Note: the PDK is modified. The flow below ran on IHP SG13G2 with a modified .lib file, in which the cells' delays, pin capacitances and power were randomly rescaled. The results are therefore not those of the original IHP SG13G2. The other PDK files (.lef, .gds, wire RC) are unchanged.

--- config.mk ---
export PLATFORM = ihp-sg13g2
export DESIGN_NAME = phase_seq_ctrl
export DESIGN_NICKNAME = d
export VERILOG_FILES = /design/src/rtl/phase_seq_ctrl.sv
export SDC_FILE = /design/constraint.sdc
export NUM_CORES = 1
export LEC_CHECK = 0
export BUFFER_PORTS_ARGS = -buffer_cell sg13g2_buf_2
export CAP_MARGIN = 25
export CORE_AREA = 18 18 81 84
export DETAILED_ROUTE_END_ITERATION = 12
export DIE_AREA = 0 0 99 102
export LIB_FILES = /design/modified/sg13g2_stdcell_typ_1p20V_25C.lib
export SYNTH_ARGS = -nofsm -noshare
export SYNTH_HDL_FRONTEND = slang
export SYNTH_SLANG_ARGS = --single-unit
--- constraint.sdc ---
create_clock -name clk -period 0.95 [get_ports clk]
set_input_delay 0.19 -clock clk [delete_from_list [all_inputs] [get_ports clk]]
set_output_delay 0.19 -clock clk [all_outputs]
set_load 0.05 [all_outputs]
--- src/rtl/phase_seq_ctrl.sv ---
// rtl/phase_seq_ctrl.sv - round-robin owner of a shared 2-bit phase sequencer with hardened FSM
// Optional watchdog reclaim of a stalled owner: define PHASE_SEQ_WATCHDOG_EN.
module phase_seq_ctrl #(
  parameter int N_REQ    = 3,
  parameter int PHASE_W  = 2,
  parameter int HOLD_MAX = 16
) (
  input  logic               clk,
  input  logic               rst_n,
  input  logic [N_REQ-1:0]   req,
  input  logic [N_REQ-1:0]   step,
  input  logic [N_REQ-1:0]   done,
  input  logic               err_clr,
  output logic [N_REQ-1:0]   gnt,
  output logic [PHASE_W-1:0] phase,
  output logic               busy,
  output logic               err_state,
  output logic               err_timeout
);

  localparam int OW = (N_REQ > 1) ? $clog2(N_REQ) : 1;

  if (N_REQ < 2 || N_REQ > 8 || HOLD_MAX < 2) begin : g_cfg_check
    $error("phase_seq_ctrl: unsupported parameter set");
  end

  typedef enum logic [3:0] {
    S_IDLE    = 4'b0001,
    S_GRANT   = 4'b0010,
    S_RUN     = 4'b0100,
    S_RELEASE = 4'b1000
  } state_e;

  // Plain vector so that any corrupted encoding is representable and caught by default.
  logic [3:0]    state;
  logic [OW-1:0] owner;
  logic [OW-1:0] rr_ptr;
  logic [OW-1:0] winner;
  logic          step_own;
  logic          done_own;
  logic          req_own;

  assign step_own = step[owner];
  assign done_own = done[owner];
  assign req_own  = req[owner];
  assign busy     = (state != S_IDLE);

  // Scan downward so the requester closest above rr_ptr is written last and wins.
  always_comb begin
    winner = rr_ptr;
    for (int i = N_REQ - 1; i >= 0; i--) begin
      if (req[(int'(rr_ptr) + i) % N_REQ]) begin
        winner = OW'((int'(rr_ptr) + i) % N_REQ);
      end
    end
  end

`ifdef PHASE_SEQ_WATCHDOG_EN
  localparam int WD_W = $clog2(HOLD_MAX);
  logic [WD_W-1:0] wd_cnt;
`else
  assign err_timeout = 1'b0;
`endif

  always_ff @(posedge clk or negedge rst_n) begin
    if (!rst_n) begin
      state     <= S_IDLE;
      gnt       <= '0;
      phase     <= '0;
      err_state <= 1'b0;
      rr_ptr    <= '0;
      owner     <= '0;
`ifdef PHASE_SEQ_WATCHDOG_EN
      err_timeout <= 1'b0;
      wd_cnt      <= '0;
`endif
    end else begin
      // Clear first so a same-edge set further down takes priority.
      if (err_clr) begin
        err_state <= 1'b0;
`ifdef PHASE_SEQ_WATCHDOG_EN
        err_timeout <= 1'b0;
`endif
      end
      case (state)
        S_IDLE: begin
          if (|req) begin
            owner <= winner;
            state <= S_GRANT;
          end
        end
        S_GRANT: begin
          gnt   <= N_REQ'(1) << owner;
          phase <= '0;
          state <= S_RUN;
`ifdef PHASE_SEQ_WATCHDOG_EN
          wd_cnt <= '0;
`endif
        end
        S_RUN: begin
          if (step_own) phase <= phase + 1'b1;
          if (done_own || !req_own) begin
            state <= S_RELEASE;
          end
`ifdef PHASE_SEQ_WATCHDOG_EN
          else if (step_own) begin
            wd_cnt <= '0;
          end else if (wd_cnt == WD_W'(HOLD_MAX - 1)) begin
            state       <= S_RELEASE;
            err_timeout <= 1'b1;
          end else begin
            wd_cnt <= wd_cnt + 1'b1;
          end
`endif
        end
        S_RELEASE: begin
          gnt    <= '0;
          phase  <= '0;
          rr_ptr <= (owner == OW'(N_REQ - 1)) ? '0 : owner + 1'b1;
          state  <= S_IDLE;
        end
        default: begin
          state     <= S_IDLE;
          gnt       <= '0;
          phase     <= '0;
          err_state <= 1'b1;
        end
      endcase
    end
  end

endmodule

--- ihp-sg13g2_excerpts/config.mk ---
# Some lines of ihp-sg13g2/config.mk
# A value set with ?= is a default, which the design's own settings replace.
export DONT_USE_CELLS += \
sg13g2_lgcp_1 \
sg13g2_sighold \
sg13g2_slgcp_1 \
sg13g2_dfrbp_2
export MIN_ROUTING_LAYER    ?= Metal2
export MAX_ROUTING_LAYER    ?= Metal5
--- ihp-sg13g2_excerpts/tech.lef ---
# Some lines of ihp-sg13g2/lef/sg13g2_tech.lef
LAYER Metal2
  TYPE ROUTING ;
  DIRECTION VERTICAL ;
  PITCH 0.48 ;
  WIDTH 0.20 ;
END Metal2
LAYER Metal3
  TYPE ROUTING ;
  DIRECTION HORIZONTAL ;
  PITCH 0.42 ;
  WIDTH 0.20 ;
END Metal3
LAYER Metal4
  TYPE ROUTING ;
  DIRECTION VERTICAL ;
  PITCH 0.48 ;
  WIDTH 0.20 ;
END Metal4
LAYER Metal5
  TYPE ROUTING ;
  DIRECTION HORIZONTAL ;
  PITCH 0.42 ;
  WIDTH 0.20 ;
END Metal5
# Some lines of ihp-sg13g2/lef/sg13g2_stdcell.lef
SITE CoreSite
  CLASS CORE ;
  SIZE 0.48 BY 3.78 ;
END CoreSite
--- ihp-sg13g2_excerpts/setRC.tcl ---
# Some lines of ihp-sg13g2/setRC.tcl
# Resistance in kohm and capacitance in pF, per um of wire. Final timing uses extracted values instead.
set_layer_rc -layer Metal2 -resistance 2.53519E-03 -capacitance 1.69121E-04
set_layer_rc -layer Metal3 -resistance 1.54329E-03 -capacitance 1.82832E-04
set_layer_rc -layer Metal4 -resistance 6.31424E-04 -capacitance 1.66454E-04
set_layer_rc -layer Metal5 -resistance 6.84051E-04 -capacitance 8.57431E-05
set_wire_rc -signal -resistance 2.07259E-03 -capacitance 1.73072E-04
set_wire_rc -clock -resistance 2.48603E-03 -capacitance 1.44812E-04
--- ihp-sg13g2_excerpts/modified/cells.lib ---
/* modified .lib (not the original values) */
/* Excerpt of the modified library that the flow read. Cells: for some kinds of gate, the type with
   the most total area after synthesis (run 1). It also covers part of the worst setup path after
   synthesis (run 1). Delay tables are given for some arcs of that path, cut to the rows and columns
   near its slews and loads. Of an arc's conditions, only those that set its delay on the path are
   kept. Further tables are examples, with their first few index points only. Other cells,
   attributes and tables are omitted. */
/* /design/modified/sg13g2_stdcell_typ_1p20V_25C.lib (modified) */
library (sg13g2_stdcell_typ_1p20V_25C) {
  delay_model : table_lookup;
  capacitive_load_unit (1,pf);
  leakage_power_unit : "1pW";
  time_unit : "1ns";
  voltage_unit : "1V";
  input_threshold_pct_fall : 50;
  input_threshold_pct_rise : 50;
  nom_voltage : 1.2;
  output_threshold_pct_fall : 50;
  output_threshold_pct_rise : 50;
  slew_lower_threshold_pct_fall : 20;
  slew_lower_threshold_pct_rise : 20;
  slew_upper_threshold_pct_fall : 80;
  slew_upper_threshold_pct_rise : 80;
  power_lut_template (POWER_7x7ds1) {
    variable_1 : input_transition_time;
    variable_2 : total_output_net_capacitance;
  }
  lu_table_template (TIMING_DELAY_7x7ds1) {
    variable_1 : input_net_transition;
    variable_2 : total_output_net_capacitance;
  }
  power_lut_template (passive_POWER_7x1ds1) {
    variable_1 : input_transition_time;
  }
  cell (sg13g2_a21oi_1) {
    area : 9.072;
    cell_leakage_power : 113.332;
    pin (Y) {
      direction : "output";
      function : "!((A1*A2)+B1)";
      timing () {
        related_pin : "B1";
        timing_sense : negative_unate;
        timing_type : combinational;
        when : "(A1 * !A2)";
        cell_fall (TIMING_DELAY_7x7ds1) {
          index_1 ("0.0186, 0.0966");
          index_2 ("0.001, 0.0234");
          values ( \
            "0.0224837, 0.0750966", \
            "0.044489, 0.121728" \
          );
        }
      }
      internal_power () {
        related_pin : "B1";
        rise_power (POWER_7x7ds1) {
          index_1 ("0.0186, 0.0966");
          index_2 ("0.001, 0.0234");
          values ( \
            "0.00218273, 0.00261823", \
            "0.00212488, 0.00237601" \
          );
        }
      }
    }
    pin (A1) {
      direction : "input";
      capacitance : 0.0029235;
    }
    pin (A2) {
      direction : "input";
      capacitance : 0.00295801;
    }
    pin (B1) {
      direction : "input";
      capacitance : 0.00279194;
    }
  }
  cell (sg13g2_and2_1) {
    area : 9.072;
    cell_leakage_power : 100.455;
    pin (X) {
      direction : "output";
      function : "(A*B)";
      timing () {
        related_pin : "A";
        timing_sense : positive_unate;
        timing_type : combinational;
        cell_rise (TIMING_DELAY_7x7ds1) {
          index_1 ("0.0186, 0.0966");
          index_2 ("0.001, 0.0234");
          values ( \
            "0.0609937, 0.124275", \
            "0.0906082, 0.154785" \
          );
        }
      }
    }
    pin (A) {
      direction : "input";
      capacitance : 0.00289852;
    }
    pin (B) {
      direction : "input";
      capacitance : 0.00289118;
    }
  }
  cell (sg13g2_buf_16) {
    area : 45.36;
    pin (X) {
      direction : "output";
      function : "A";
      timing () {
        related_pin : "A";
        timing_sense : positive_unate;
        timing_type : combinational;
        cell_fall (TIMING_DELAY_7x7ds1) {
          index_1 ("0.0186, 0.0966");
          index_2 ("0.001, 0.3744");
          values ( \
            "0.0807973, 0.165837", \
            "0.128201, 0.214897" \
          );
        }
      }
    }
    pin (A) {
      direction : "input";
      capacitance : 0.0151744;
    }
  }
  cell (sg13g2_buf_8) {
    area : 23.5872;
    cell_leakage_power : 450.249;
    pin (X) {
      direction : "output";
      function : "A";
    }
    pin (A) {
      direction : "input";
      capacitance : 0.00762354;
    }
  }
  cell (sg13g2_dfrbpq_1) {
    area : 48.9888;
    cell_leakage_power : 495.201;
    pin (Q) {
      direction : "output";
      function : "IQ";
      timing () {
        related_pin : "CLK";
        timing_sense : non_unate;
        timing_type : rising_edge;
        cell_fall (TIMING_DELAY_7x7ds1) {
          index_1 ("0.0186, 0.0966, 0.174");
          index_2 ("0.001, 0.0234");
          values ( \
            "0.158914, 0.215392", \
            "0.197651, 0.254259", \
            "0.223692, 0.28027" \
          );
        }
      }
    }
    pin (CLK) {
      direction : "input";
      capacitance : 0.0025758;
      internal_power () {
        rise_power (passive_POWER_7x1ds1) {
          index_1 ("0.0186, 0.0966, 0.174");
          values ( \
            "0.0180063, 0.0173766, 0.0174196" \
          );
        }
      }
    }
    pin (D) {
      direction : "input";
      capacitance : 0.00132025;
    }
    pin (RESET_B) {
      direction : "input";
      capacitance : 0.00473059;
    }
    ff (IQ,IQN) {
      clear : "RESET_B'";
      clocked_on : "CLK";
      next_state : "D";
    }
  }
  cell (sg13g2_inv_1) {
    area : 5.4432;
    cell_leakage_power : 84.4243;
    pin (Y) {
      direction : "output";
      function : "!(A)";
      timing () {
        related_pin : "A";
        timing_sense : negative_unate;
        timing_type : combinational;
        cell_fall (TIMING_DELAY_7x7ds1) {
          index_1 ("0.174, 0.3294");
          index_2 ("0.039, 0.0648");
          values ( \
            "0.162823, 0.215682", \
            "0.215765, 0.279917" \
          );
        }
      }
    }
    pin (A) {
      direction : "input";
      capacitance : 0.00243733;
    }
  }
  cell (sg13g2_mux2_1) {
    area : 18.144;
    cell_leakage_power : 211.852;
    pin (X) {
      direction : "output";
      function : "(!S*A0)+(S*A1)";
      timing () {
        related_pin : "A0";
        timing_sense : positive_unate;
        timing_type : combinational;
        cell_rise (TIMING_DELAY_7x7ds1) {
          index_1 ("0.0186, 0.0966");
          index_2 ("0.001, 0.0234");
          values ( \
            "0.0653205, 0.123709", \
            "0.0946831, 0.153347" \
          );
        }
      }
    }
    pin (A0) {
      direction : "input";
      capacitance : 0.00266933;
    }
    pin (A1) {
      direction : "input";
      capacitance : 0.00276923;
    }
    pin (S) {
      direction : "input";
      capacitance : 0.0048483;
    }
  }
  cell (sg13g2_nand2b_1) {
    area : 9.072;
    cell_leakage_power : 128.618;
    pin (Y) {
      direction : "output";
      function : "!(!A_N*B)";
      timing () {
        related_pin : "A_N";
        timing_sense : positive_unate;
        timing_type : combinational;
        cell_rise (TIMING_DELAY_7x7ds1) {
          index_1 ("0.0186, 0.0966");
          index_2 ("0.001, 0.0234, 0.039");
          values ( \
            "0.0531317, 0.119914, 0.164306", \
            "0.0871499, 0.154515, 0.199097" \
          );
        }
      }
    }
    pin (A_N) {
      direction : "input";
      capacitance : 0.00172648;
    }
    pin (B) {
      direction : "input";
      capacitance : 0.00232953;
    }
  }
  cell (sg13g2_nor2b_1) {
    area : 9.072;
    cell_leakage_power : 91.1806;
    pin (Y) {
      direction : "output";
      function : "!(A+!B_N)";
    }
    pin (A) {
      direction : "input";
      capacitance : 0.00271884;
    }
    pin (B_N) {
      direction : "input";
      capacitance : 0.00210731;
    }
  }
  cell (sg13g2_nor4_2) {
    area : 21.7728;
    pin (Y) {
      direction : "output";
      function : "!(A+B+C+D)";
      timing () {
        related_pin : "C";
        timing_sense : negative_unate;
        timing_type : combinational;
        cell_rise (TIMING_DELAY_7x7ds1) {
          index_1 ("0.0186, 0.0966, 0.174");
          index_2 ("0.001, 0.0468");
          values ( \
            "0.102468, 0.410487", \
            "0.128985, 0.439744", \
            "0.14681, 0.466947" \
          );
        }
      }
    }
    pin (A) {
      direction : "input";
      capacitance : 0.00535576;
    }
    pin (B) {
      direction : "input";
      capacitance : 0.00531696;
    }
    pin (C) {
      direction : "input";
      capacitance : 0.00527502;
    }
    pin (D) {
      direction : "input";
      capacitance : 0.00514659;
    }
  }
  cell (sg13g2_o21ai_1) {
    area : 9.072;
    cell_leakage_power : 159.566;
    pin (Y) {
      direction : "output";
      function : "!((A1+A2)*B1)";
      timing () {
        related_pin : "A1";
        timing_sense : negative_unate;
        timing_type : combinational;
        cell_rise (TIMING_DELAY_7x7ds1) {
          index_1 ("0.0186, 0.0966, 0.174");
          index_2 ("0.001, 0.0234, 0.039");
          values ( \
            "0.082215, 0.275061, 0.40711", \
            "0.117278, 0.314919, 0.447317", \
            "0.140077, 0.349031, 0.481913" \
          );
        }
      }
      internal_power () {
        related_pin : "B1";
        rise_power (POWER_7x7ds1) {
          index_1 ("0.0186, 0.0966");
          index_2 ("0.001, 0.0234, 0.039");
          values ( \
            "0.00188149, 0.00245205, 0.00244358", \
            "0.0017111, 0.00218983, 0.00223313" \
          );
        }
      }
    }
    pin (A1) {
      direction : "input";
      capacitance : 0.00296696;
    }
    pin (A2) {
      direction : "input";
      capacitance : 0.00293973;
    }
    pin (B1) {
      direction : "input";
      capacitance : 0.00282447;
    }
  }
  cell (sg13g2_or2_1) {
    area : 9.072;
    cell_leakage_power : 124.087;
    pin (X) {
      direction : "output";
      function : "(A+B)";
      timing () {
        related_pin : "A";
        timing_sense : positive_unate;
        timing_type : combinational;
        cell_rise (TIMING_DELAY_7x7ds1) {
          index_1 ("0.0186, 0.0966, 0.174");
          index_2 ("0.001, 0.0234, 0.039");
          values ( \
            "0.0484754, 0.105213, 0.142566", \
            "0.0804361, 0.137624, 0.175022", \
            "0.101047, 0.158983, 0.196346" \
          );
        }
      }
    }
    pin (A) {
      direction : "input";
      capacitance : 0.00207375;
    }
    pin (B) {
      direction : "input";
      capacitance : 0.00192958;
    }
  }
  cell (sg13g2_tielo) {
    area : 7.2576;
    cell_leakage_power : 66.5252;
    pin (L_LO) {
      direction : "output";
      function : "0";
    }
  }
  cell (sg13g2_xor2_1) {
    area : 14.5152;
    cell_leakage_power : 153.398;
    pin (X) {
      direction : "output";
      function : "(A^B)";
      timing () {
        related_pin : "A";
        timing_sense : non_unate;
        timing_type : combinational;
        cell_rise (TIMING_DELAY_7x7ds1) {
          index_1 ("0.0186, 0.0966, 0.174");
          index_2 ("0.001, 0.0234");
          values ( \
            "0.0828039, 0.26884", \
            "0.123149, 0.315511", \
            "0.147838, 0.354798" \
          );
        }
      }
    }
    pin (A) {
      direction : "input";
      capacitance : 0.00448131;
    }
    pin (B) {
      direction : "input";
      capacitance : 0.00400578;
    }
  }
}
# results with the modified .lib
* Word level (Yosys, flattened, before mapping) *
Cells that the tools add are included.

storage, ports and cells
  register bits after elaboration = 14
  bits in latches = 0
  memory bits (writable) = 0
  memory bits (read-only) = 0
  logic and storage cells = 64
  memories = 0

operators by class
  add/sub/neg operators = 4
  multiply operators = 0
  div/mod/pow operators = 3
  $lt $le $gt $ge = 4
  equality and inequality tests = 10
  shift-type cells = 1
  multiplexer cells = 27
  bitwise gates (word level) = 1
  reduce and logical (&&, ||, !) cells = 8

operator list
  kind                                                                      number
  32-bit by 4-bit < comparator with 1-bit output, second input constant     3
  32-bit by 3-bit remainder unit with 32-bit output, second input constant  2
  3-bit by 3-bit remainder unit with 32-bit output, second input constant   1
  1-bit binary-select mux with 2-bit select                                 6
  4-bit case mux with 3 select lines                                        1
  1-bit 2-to-1 mux                                                          11
  2-bit 2-to-1 mux                                                          5
  4-bit 2-to-1 mux                                                          2
  2-bit != test, second input constant                                      3
  3-bit case mux with 2 select lines                                        1
  2-bit AND reduction                                                       3
  2-bit by 1-bit adder with 2-bit output, second input constant             2
  4-bit by 1-bit equality test with 1-bit output, second input constant     1
  4-bit by 2-bit equality test with 1-bit output, second input constant     1
  4-bit by 3-bit equality test with 1-bit output, second input constant     1
  4-bit equality test, second input constant                                1
  4-bit by 1-bit != test with 1-bit output, second input constant           1
  2-bit case mux with 2 select lines                                        1
  4-bit OR reduction                                                        1
  2-bit by 1-bit adder with 3-bit output, second input constant             1
  2-bit by 2-bit adder with 3-bit output, second input constant             1
  2-bit by 3-bit < comparator with 1-bit output, second input constant      1
  3-bit OR reduction                                                        1
  1-bit by 2-bit << shifter with 3-bit output, first input constant         1
  other kinds (6)                                                           6

* Longest topological paths before layout *
Gate-level depths: netlist (run 1).

  word-level depth = 8
  mapped depth = 5
  depth with buffers taken out = 4

* Worst setup path after synthesis (run 1) *
Ideal clock, no wire load.

  path type = reg2reg
  from = register state[3]
  to = register owner[1]
  library setup time = 0.130 ns
  arrival time = 0.923 ns
  required time = 0.820 ns
  setup slack = -0.104 ns
  stages on the path, launching flop included = 6
  clock period less this slack = 1.054 ns
  path through = dfrbpq_1 > buf_16 > nor4_2 > inv_1 > nor3_2 > a21oi_1

on the way
  cells in the longest elaborated chain, start to end = 2

ends and longest elaborated chain
  what                                            line  text
  from (decl)                                     35    logic [3:0] state;
  from (signal assigned)                          67    state <= S_IDLE;
  from (signal assigned)                          89    state <= S_GRANT;
  from (signal assigned)                          95    state <= S_RUN;
  4-bit by 1-bit equality test with 1-bit output  85    case (state)
  2-bit AND reduction (no line)                   --
  to (signal assigned)                            88    owner <= winner;
  to (decl)                                       36    logic [OW-1:0] owner;

No other way between the ends.
A chain may end at the register's enable or synchronous reset.

* Worst setup path in the final report (run 1) *
  from = register state[1]
  to = output port busy

on the way
  cells in the longest elaborated chain, start to end = 1

ends and longest elaborated chain
  what                                      line  text
  4-bit by 1-bit != test with 1-bit output  46    assign busy = (state != S_IDLE);
  to (decl)                                 16    output logic busy,

No other way between the ends.

* The excerpt's cells in the synthesized netlist (run 1) *
instances and area
  cell type         number  total area (µm²)
  dfrbpq_1          14      685.8
  a21oi_1           10      90.7
  o21ai_1           10      90.7
  nand2b_1          7       63.5
  inv_1             9       49.0
  buf_8             2       47.2
  buf_16            1       45.4
  nor2b_1           5       45.4
  mux2_1            2       36.3
  nor4_2            1       21.8
  and2_1            2       18.1
  or2_1             2       18.1
  xor2_1            1       14.5
  tielo             1       7.3
  other types (10)  28      266.6
  all cells         95      1500.4

* Cell delays on the worst setup path before layout (run 1) *
Ideal clock, no wire load.

launch
  path type = reg2reg
  clock arrival at the launching flip-flop = 0.0000 ns

arcs
  cell type  pins      transitions   input slew (ns)  fanout  output load (pF)  cell delay (ns)  output arrival (ns)
  dfrbpq_1   CLK to Q  rise to fall  0.0000           1       0.0149            0.1848           0.1848
  buf_16     A to X    fall to fall  0.0560           9       0.0277            0.1097           0.2944
  nor4_2     C to Y    fall to rise  0.0287           7       0.0196            0.2310           0.5254
  inv_1      A to Y    rise to fall  0.2501           2       0.0554            0.2259           0.7513
  nor3_2     A to Y    fall to rise  0.1763           1       0.0029            0.1330           0.8843
  a21oi_1    B1 to Y   rise to fall  0.0738           1       0.0013            0.0391           0.9234

at the end point
  arrival time = 0.9234 ns
  required time = 0.8198 ns
  setup slack = -0.1036 ns

# results with the modified .lib
==> results of run 1 <==
[layer usage]
layer,vias up,global-route usage
Metal5,-,0
Metal4,0,0
Metal3,20,0.0721
Metal2,342,0.102
Metal1,410,-
[final cells by class]
type                    count  area, um2
tie cells                   1       7.26
fillers                   248       2140
repair buffers             36        363
clock buffers               3       27.2
inverters                   9       50.8
flip-flops and latches     14        695
multi-input cells          67        728
[final timing paths]
kind                           start   endpoint  slack [ps]  cells after the start
hold / removal               err_clr  err_state         170                      3
min in group asynchronous      rst_n   owner[0]         270                      1
setup / recovery            state[1]       busy         -70                      3
hold reg to reg            err_state  err_state         320                      2
max in group asynchronous      rst_n   state[0]         510                      2
setup reg to reg            state[1]   phase[0]         -20                      5
[worst reg2reg max path: cells and delay by family (launching register included)]
| kind | cells | stage delay (ps) |
|---|---|---|
| buffers and inverters | 2 | 310 |
| AND/OR/NAND/NOR | 1 | 210 |
| AO/OA/AOI/OAI | 2 | 120 |
| flip-flops | 1 | 220 |
[placed cells by master, fill, tap and decap left out, drive strengths merged]
cell type / synthesis / final
nand2b: 7 / 7
or2: 2 / 2
nand3b: 3 / 3
inv: 9 / 9
buf: 4 / 39
or4: 1 / 1
nand2: 6 / 6
nor4: 2 / 2
mux2: 2 / 2
nand3: 3 / 3
and2: 2 / 2
o21ai: 10 / 10
nor3: 5 / 5
tielo: 1 / 1
nor2b: 5 / 5
nor2: 4 / 4
a22oi: 4 / 4
a21oi: 10 / 10
xor2: 1 / 1
dfrbpq: 14 / 14
[kinds of logic (layout without fill, tap and decap cells)]
family	after synthesis	after routing	share of synthesized area
AOI/OAI and AO/OA	24	24	0.150
xor gates and xnor gates	1	1	0.00967
buffers and inverters	13	48	0.0992
DFF	14	14	0.457
muxes	2	2	0.0242
other	1	1	0.00484
and+or+nand+nor	40	40	0.255
[power groups by stage]
stage	clock network (W)	logic, W	registers [W]
floorplan	0	0.000700	0.00195
global placement	0	0.000993	0.00187
detailed placement	0	0.00100	0.00188
CTS	0.000197	0.00124	0.00184
global route	0.000222	0.00143	0.00188
finish	0.000183	0.00133	0.00187
[flip-flops by register name, summed over array words and instances (netlist names)]
name	flops
owner	2
err_state	1
rr_ptr	2
gnt	3
phase	2
state	4
[metrics by stage]
stage	hold WS (ps)	cells	power (W)
after floorplan	290	95	0.00265
after global placement	297	117	0.00286
after detailed placement	300	117	0.00288
after CTS	156	126	0.00328
after global routing	162	130	0.00354
final	170	130	0.00338
[repair_timing]
item                                    CTS  global route
gates resized for setup                  14            10
setup buffers                             6             4
endpoints found under the setup margin    5            14
pin swaps                                 4            10
==> results.md, run 1 <==
* RSZ-0062 raised after global routing: true
* Net Count, Synth at about 110
* Detailed Routing Iterations Pass 1 at 4
* CP max stage delay at between 200 and 250 ps
* Ys flop type: dfrbpq_1
* H-tree depth at 1
* Avg Cell Area, Syn at 15.8 um2
* Hold buffer count at CTS at 0
* Dpl hpwl at between 2 and 2.5 mm
* Final #Nets at roughly 140
* Leading area contributor after synthesis: dfrbpq_1
* Share of cells above drive strength 1 at 0.369
* Total grt overflow at 0
* Worst Hold Class: input port to register
* Full die area at around 10,000 um2
* Cell Int Power at roughly 0.0025 W
* Comb pwr share at 0.393
* Layout Cell Area excl Fill at about 1900 um2
* Skew final at 9.22 ps
* Chip Width at 99 um
* Final wirelength at approximately 3.0 mm
* First-pass GRT wire length at 4.85 mm
* Share of the synthesized area in the top cell type at 0.457
* Number of global-route vias before repair at 793
* Max Slew Vio Count at 0
* Vias post-DR at ~770
* Crit Path Class: register to primary output
* Drt wl/cell at around 23 um
* Largest net degree at the start of global routing at 9
* Rel. slew slack at 0.925
* Max Used Layer: Metal4
* Crit path DAT at around 830 ps
* Leakage at 158 nW
* Metal3 WL at around 1.3 mm
* Tap cells at 0
* Maxcap violations at 0
* Latest clock arrival within the worst-skew pair at between 200 and 250 ps
* DR WL Metal4 at 109 um
* Final worst slack at -67.5 ps
* Clock power frac at 0.054
* Max-fanout violation count at 0
* Final ANT Viol Nets at 0
* Worst-path maximum fanout at 4
* Library cells used by synthesis at 24
* Worst-margin pin slew at around 190 ps
* Status: finished with violations
* Register bit count reported by yosys at 14
* Std cell rows at 17
* Crit start category: register
* Die height at between 100 and 150 um
* Crit-path leading delay family: flip-flops
* Peak Freq at between 900 and 1000 MHz
* Mapped Cells at between 90 and 100
* P&R area growth vs syn at 24.7%
* Sequential power share at 0.553
* Cts bufs inserted at 3
* Crit path capture type: primary output
* Failing checks: setup timing
* Critical path's slowest cell: dfrbpq_2
* Worst vdd ir at about 13 mV
* DR iter-0 viols at 33
* Vias per std cell at 5.94
* Worst-path cell chain: nor4_2 -> inv_2 -> buf_8
* Final setup fails at 5
* Root buffer cell: buf_2
* Yosys Warn Count at 1
* Diode count at 0
* CTS tree: built
* Net Switching at approximately 0.00084 W
* Initial antenna violation count at 0
* Dpl cell area at 1660 um2
* GPL Wtd Cong at between 0.5 and 0.6
* Hold Fails Final Rpt at 0
* Clock Pin Slew Worst Setup and Hold Paths at approximately 100 ps
* Core area at between 4000 and 5000 um2
* IO buf count at 18
* Total clock sinks at 14
* Final period util at 1.07
* Core Util, Final at 0.467
* Metal2 WL at 1.61 mm
* GR Util All Layers at 0.0430
* Most instantiated library cell after synthesis: dfrbpq_1
* Sequential fraction of the synthesis area at 0.457
* I/O pin count at 20
* DRC errors left at 0
* CTS Buffer Depth at 2
* Setup WS pre-CTS at -13.9 ps
* Setup_tns at -104 ps
* Pwr dens at about 1800 nW/um2
* Crit path buf inv count at 2
* Clock period minus worst slack at slightly above 1000 ps
* Area contributors post-synth: dfrbpq_1, a21oi_1, o21ai_1
* Initial Util at 0.374
* Commonest cells in the netlist: dfrbpq_1, a21oi_1, o21ai_1, inv_1, nand2b_1
* CP required at between 700 and 800 ps
* Mapped Area at ~1500 um2
* Switching share of power at 0.247
(Power assumes the default switching activity.)
==> inputs of run 2 (changes only) <==
--- a/config.mk
+++ b/config.mk
@@ -10,6 +10,7 @@
 export CORE_AREA = 18 18 81 84
 export DETAILED_ROUTE_END_ITERATION = 12
 export DIE_AREA = 0 0 99 102
+export GPL_TIMING_DRIVEN = 0
 export LIB_FILES = /design/modified/sg13g2_stdcell_typ_1p20V_25C.lib
 export SYNTH_ARGS = -nofsm -noshare
 export SYNTH_HDL_FRONTEND = slang
# results with the modified .lib
==> results.md, run 2 (synthesized netlist as in run 1, its figures left out) <==
* Die height at 102 um (unchanged)
* Root buffer cell: buf_2
* Clock Pin Slew Worst Setup and Hold Paths at 90 ps (about the same)
* Rel. slew slack at 0.888 (-0.0370)
* Vias post-DR at 747 (-3.2%)
* CTS tree: built
* Initial antenna violation count at 0 (unchanged)
* Setup_tns at -615 ps (-511 ps)
* Peak Freq at 939 MHz (-4.5%)
* Total power at 0.00356 W (+5.4%)
* Total grt overflow at 0 (unchanged)
* R2R cell count at 6 (+1)
* Top Registers: state: 4 flops, gnt: 3 flops
* Sequential power share at 0.526 (-0.027)
* First-pass GRT wire length at 4.66 mm (-4.0%)
* Clock period minus worst slack at 1070 ps (+48.0 ps)
* Pwr dens at 1880 nW/um2 (+3.9%)
* CTS Buffer Depth at 2 (unchanged)
* DR iter-0 viols at 26 (-21%)
* Tap cells at 0 (unchanged)
* Final setup fails at 11 (+6)
* Core area at 4010 um2 (unchanged)
* Max-fanout violation count at 0 (unchanged)
* Vias per std cell at 5.79 (-2.5%)
* CP required at 1050 ps (+290 ps)
* Max Slew Vio Count at 0 (unchanged)
* Worst Hold Class: input port to register
* I/O pin count at 20 (unchanged)
* RSZ-0062 raised after global routing: true
* Dpl cell area at 1690 um2 (+2.2%)
* Worst Hold Path EP: err_state
* Fillcell total at 250 (+0.81%)
* Leakage at 154 nW (-2.2%)
* Setup WS pre-CTS at -318 ps (-304 ps)
* Largest net degree at the start of global routing at 9 (unchanged)
* Diode count at 0 (unchanged)
* Worst r2r src: state[0]
* Std cell rows at 17 (unchanged)
* DRC errors left at 0 (unchanged)
* Net Switching at 0.000864 W (+3.5%)
* Commonest non-fill, non-tap cell in the layout: buf_2
* Core Util, Final at 0.473 (+0.00679)
* Number of global-route vias before repair at 761 (-4.0%)
* Worst-path maximum fanout at 5 (+1)
* Status: finished with violations
* Skew final at 1.59 ps (-7.63 ps)
* Worst-margin pin slew at 282 ps (+92.7 ps)
* P&R area growth vs syn at 26.5%
* H-tree depth at 1 (unchanged)
* Min-delay src: err_clr
* GPL Wtd Cong at 0.523 (+4.2%)
* Maxcap violations at 0 (unchanged)
* Chip Width at 99 um (unchanged)
* Final period util at 1.12 (+0.0506)
* Metal3 WL at 1.32 mm (+2.6%)
* Detailed Routing Iterations Pass 1 at 4 (unchanged)
* Setup slack, reg-to-reg at -120 ps (-100 ps)
* Final wirelength at 3.08 mm (+2.3%)
* Final ANT Viol Nets at 0 (unchanged)
* Hold Fails Final Rpt at 0 (unchanged)
* Final #Nets at 143 (-0.69%)
* Dpl hpwl at 2.09 mm (-7.3%)
* GR Util All Layers at 0.0414 (-0.00156)
* Share of cells above drive strength 1 at 0.372 (+0.00286)
* Crit start category: register
* Failing checks: setup timing
* Crit Path Class: register to register
* Drt wl/cell at 23.8 um (+3.1%)
* Cts bufs inserted at 3 (unchanged)
* Commonest cells after routing, fill and taps aside: buf_2, o21ai_1, buf_1
* IO buf count at 18 (unchanged)
* Hold Crit Depth at 3 (unchanged)
* Metal2 WL at 1.71 mm (+6.5%)
* Cell Int Power at 0.00269 W (+6.0%)
* Reg with most FFs: state
* Latest clock arrival within the worst-skew pair at 220 ps (about the same)
* Switching share of power at 0.243 (-0.00456)
* DR WL Metal4 at 39 um (-64%)
* Crit path DAT at 1170 ps (+340 ps)
* RR Endpoint: owner[0]
* Comb pwr share at 0.422 (+0.029)
* Total clock sinks at 14 (unchanged)
* Full die area at 10,100 um2 (unchanged)
* Initial Util at 0.374 (unchanged)
* Max FFs per register at 4 (unchanged)
* Max Used Layer: Metal4
* Crit path capture type: register
* Layout Cell Area excl Fill at 1900 um2 (+1.5%)
* Worst vdd ir at 9.30 mV (-28%)
* Clock power frac at 0.052 (-0.002)
* Final worst slack at -115 ps (-48.0 ps)
run 2: repair_timing:
action	4_1_cts	5_1_grt
setup buffers	7	6
gates cloned	0	0
pin swaps	4	5
hold buffers	0	0
endpoints found under the setup margin	15	15
gates resized for setup	18	19
run 2: stage by stage:
stage | cells | hold WS [ps]
after CTS | 124 | 170
after global routing | 129 | 185
final | 129 | 172
after detailed placement | 117 | 298
after floorplan | 95 | 290
after global placement | 113 | 290
run 2: worst max path at each step:
stage	slack [ps]	depth (start not counted)	start	endpoint
4_1_cts	-160	4	state[2]	busy
2_1_floorplan	-30	5	state[1]	owner[1]
5_1_grt	-180	6	state[0]	owner[0]
6_report	-120	6	state[0]	owner[0]
3_3_place_gp	-140	4	state[1]	owner[1]
3_5_place_dp	-320	5	state[2]	owner[1]
run 2: layer usage:
| metal | track usage | up-vias |
|---|---|---|
| Metal5 | 0 | - |
| Metal4 | 0 | 0 |
| Metal3 | 0.0676 | 10 |
| Metal2 | 0.101 | 337 |
| Metal1 | - | 400 |
run 2: layout make-up:
class | count | area, um2 | area share
clock buffers | 3 | 27.2 | 0.0143
plain buffers | 1 | 7.26 | 0.00382
multi-input cells | 67 | 717 | 0.378
repair buffers | 34 | 392 | 0.207
tie cells | 1 | 7.26 | 0.00382
flip-flops and latches | 14 | 697 | 0.367
inverters | 9 | 50.8 | 0.0268
run 2: worst max-delay path, stage by stage (launching register included):
cell and delay (ps):
dfrbpq_2 230, nor4_2 210, buf_1 170, buf_8 120, buf_2 100, a21oi_2 50
a21oi_1 60
run 2: power by group through the flow:
stage	Clock, W	Sequential (W)	Combinational (W)
2_1_floorplan	0	0.00195	0.000700
3_5_place_dp	0	0.00188	0.00102
6_report	0.000186	0.00187	0.00150
3_3_place_gp	0	0.00187	0.00100
5_1_grt	0.000208	0.00189	0.00160
4_1_cts	0.000192	0.00188	0.00127
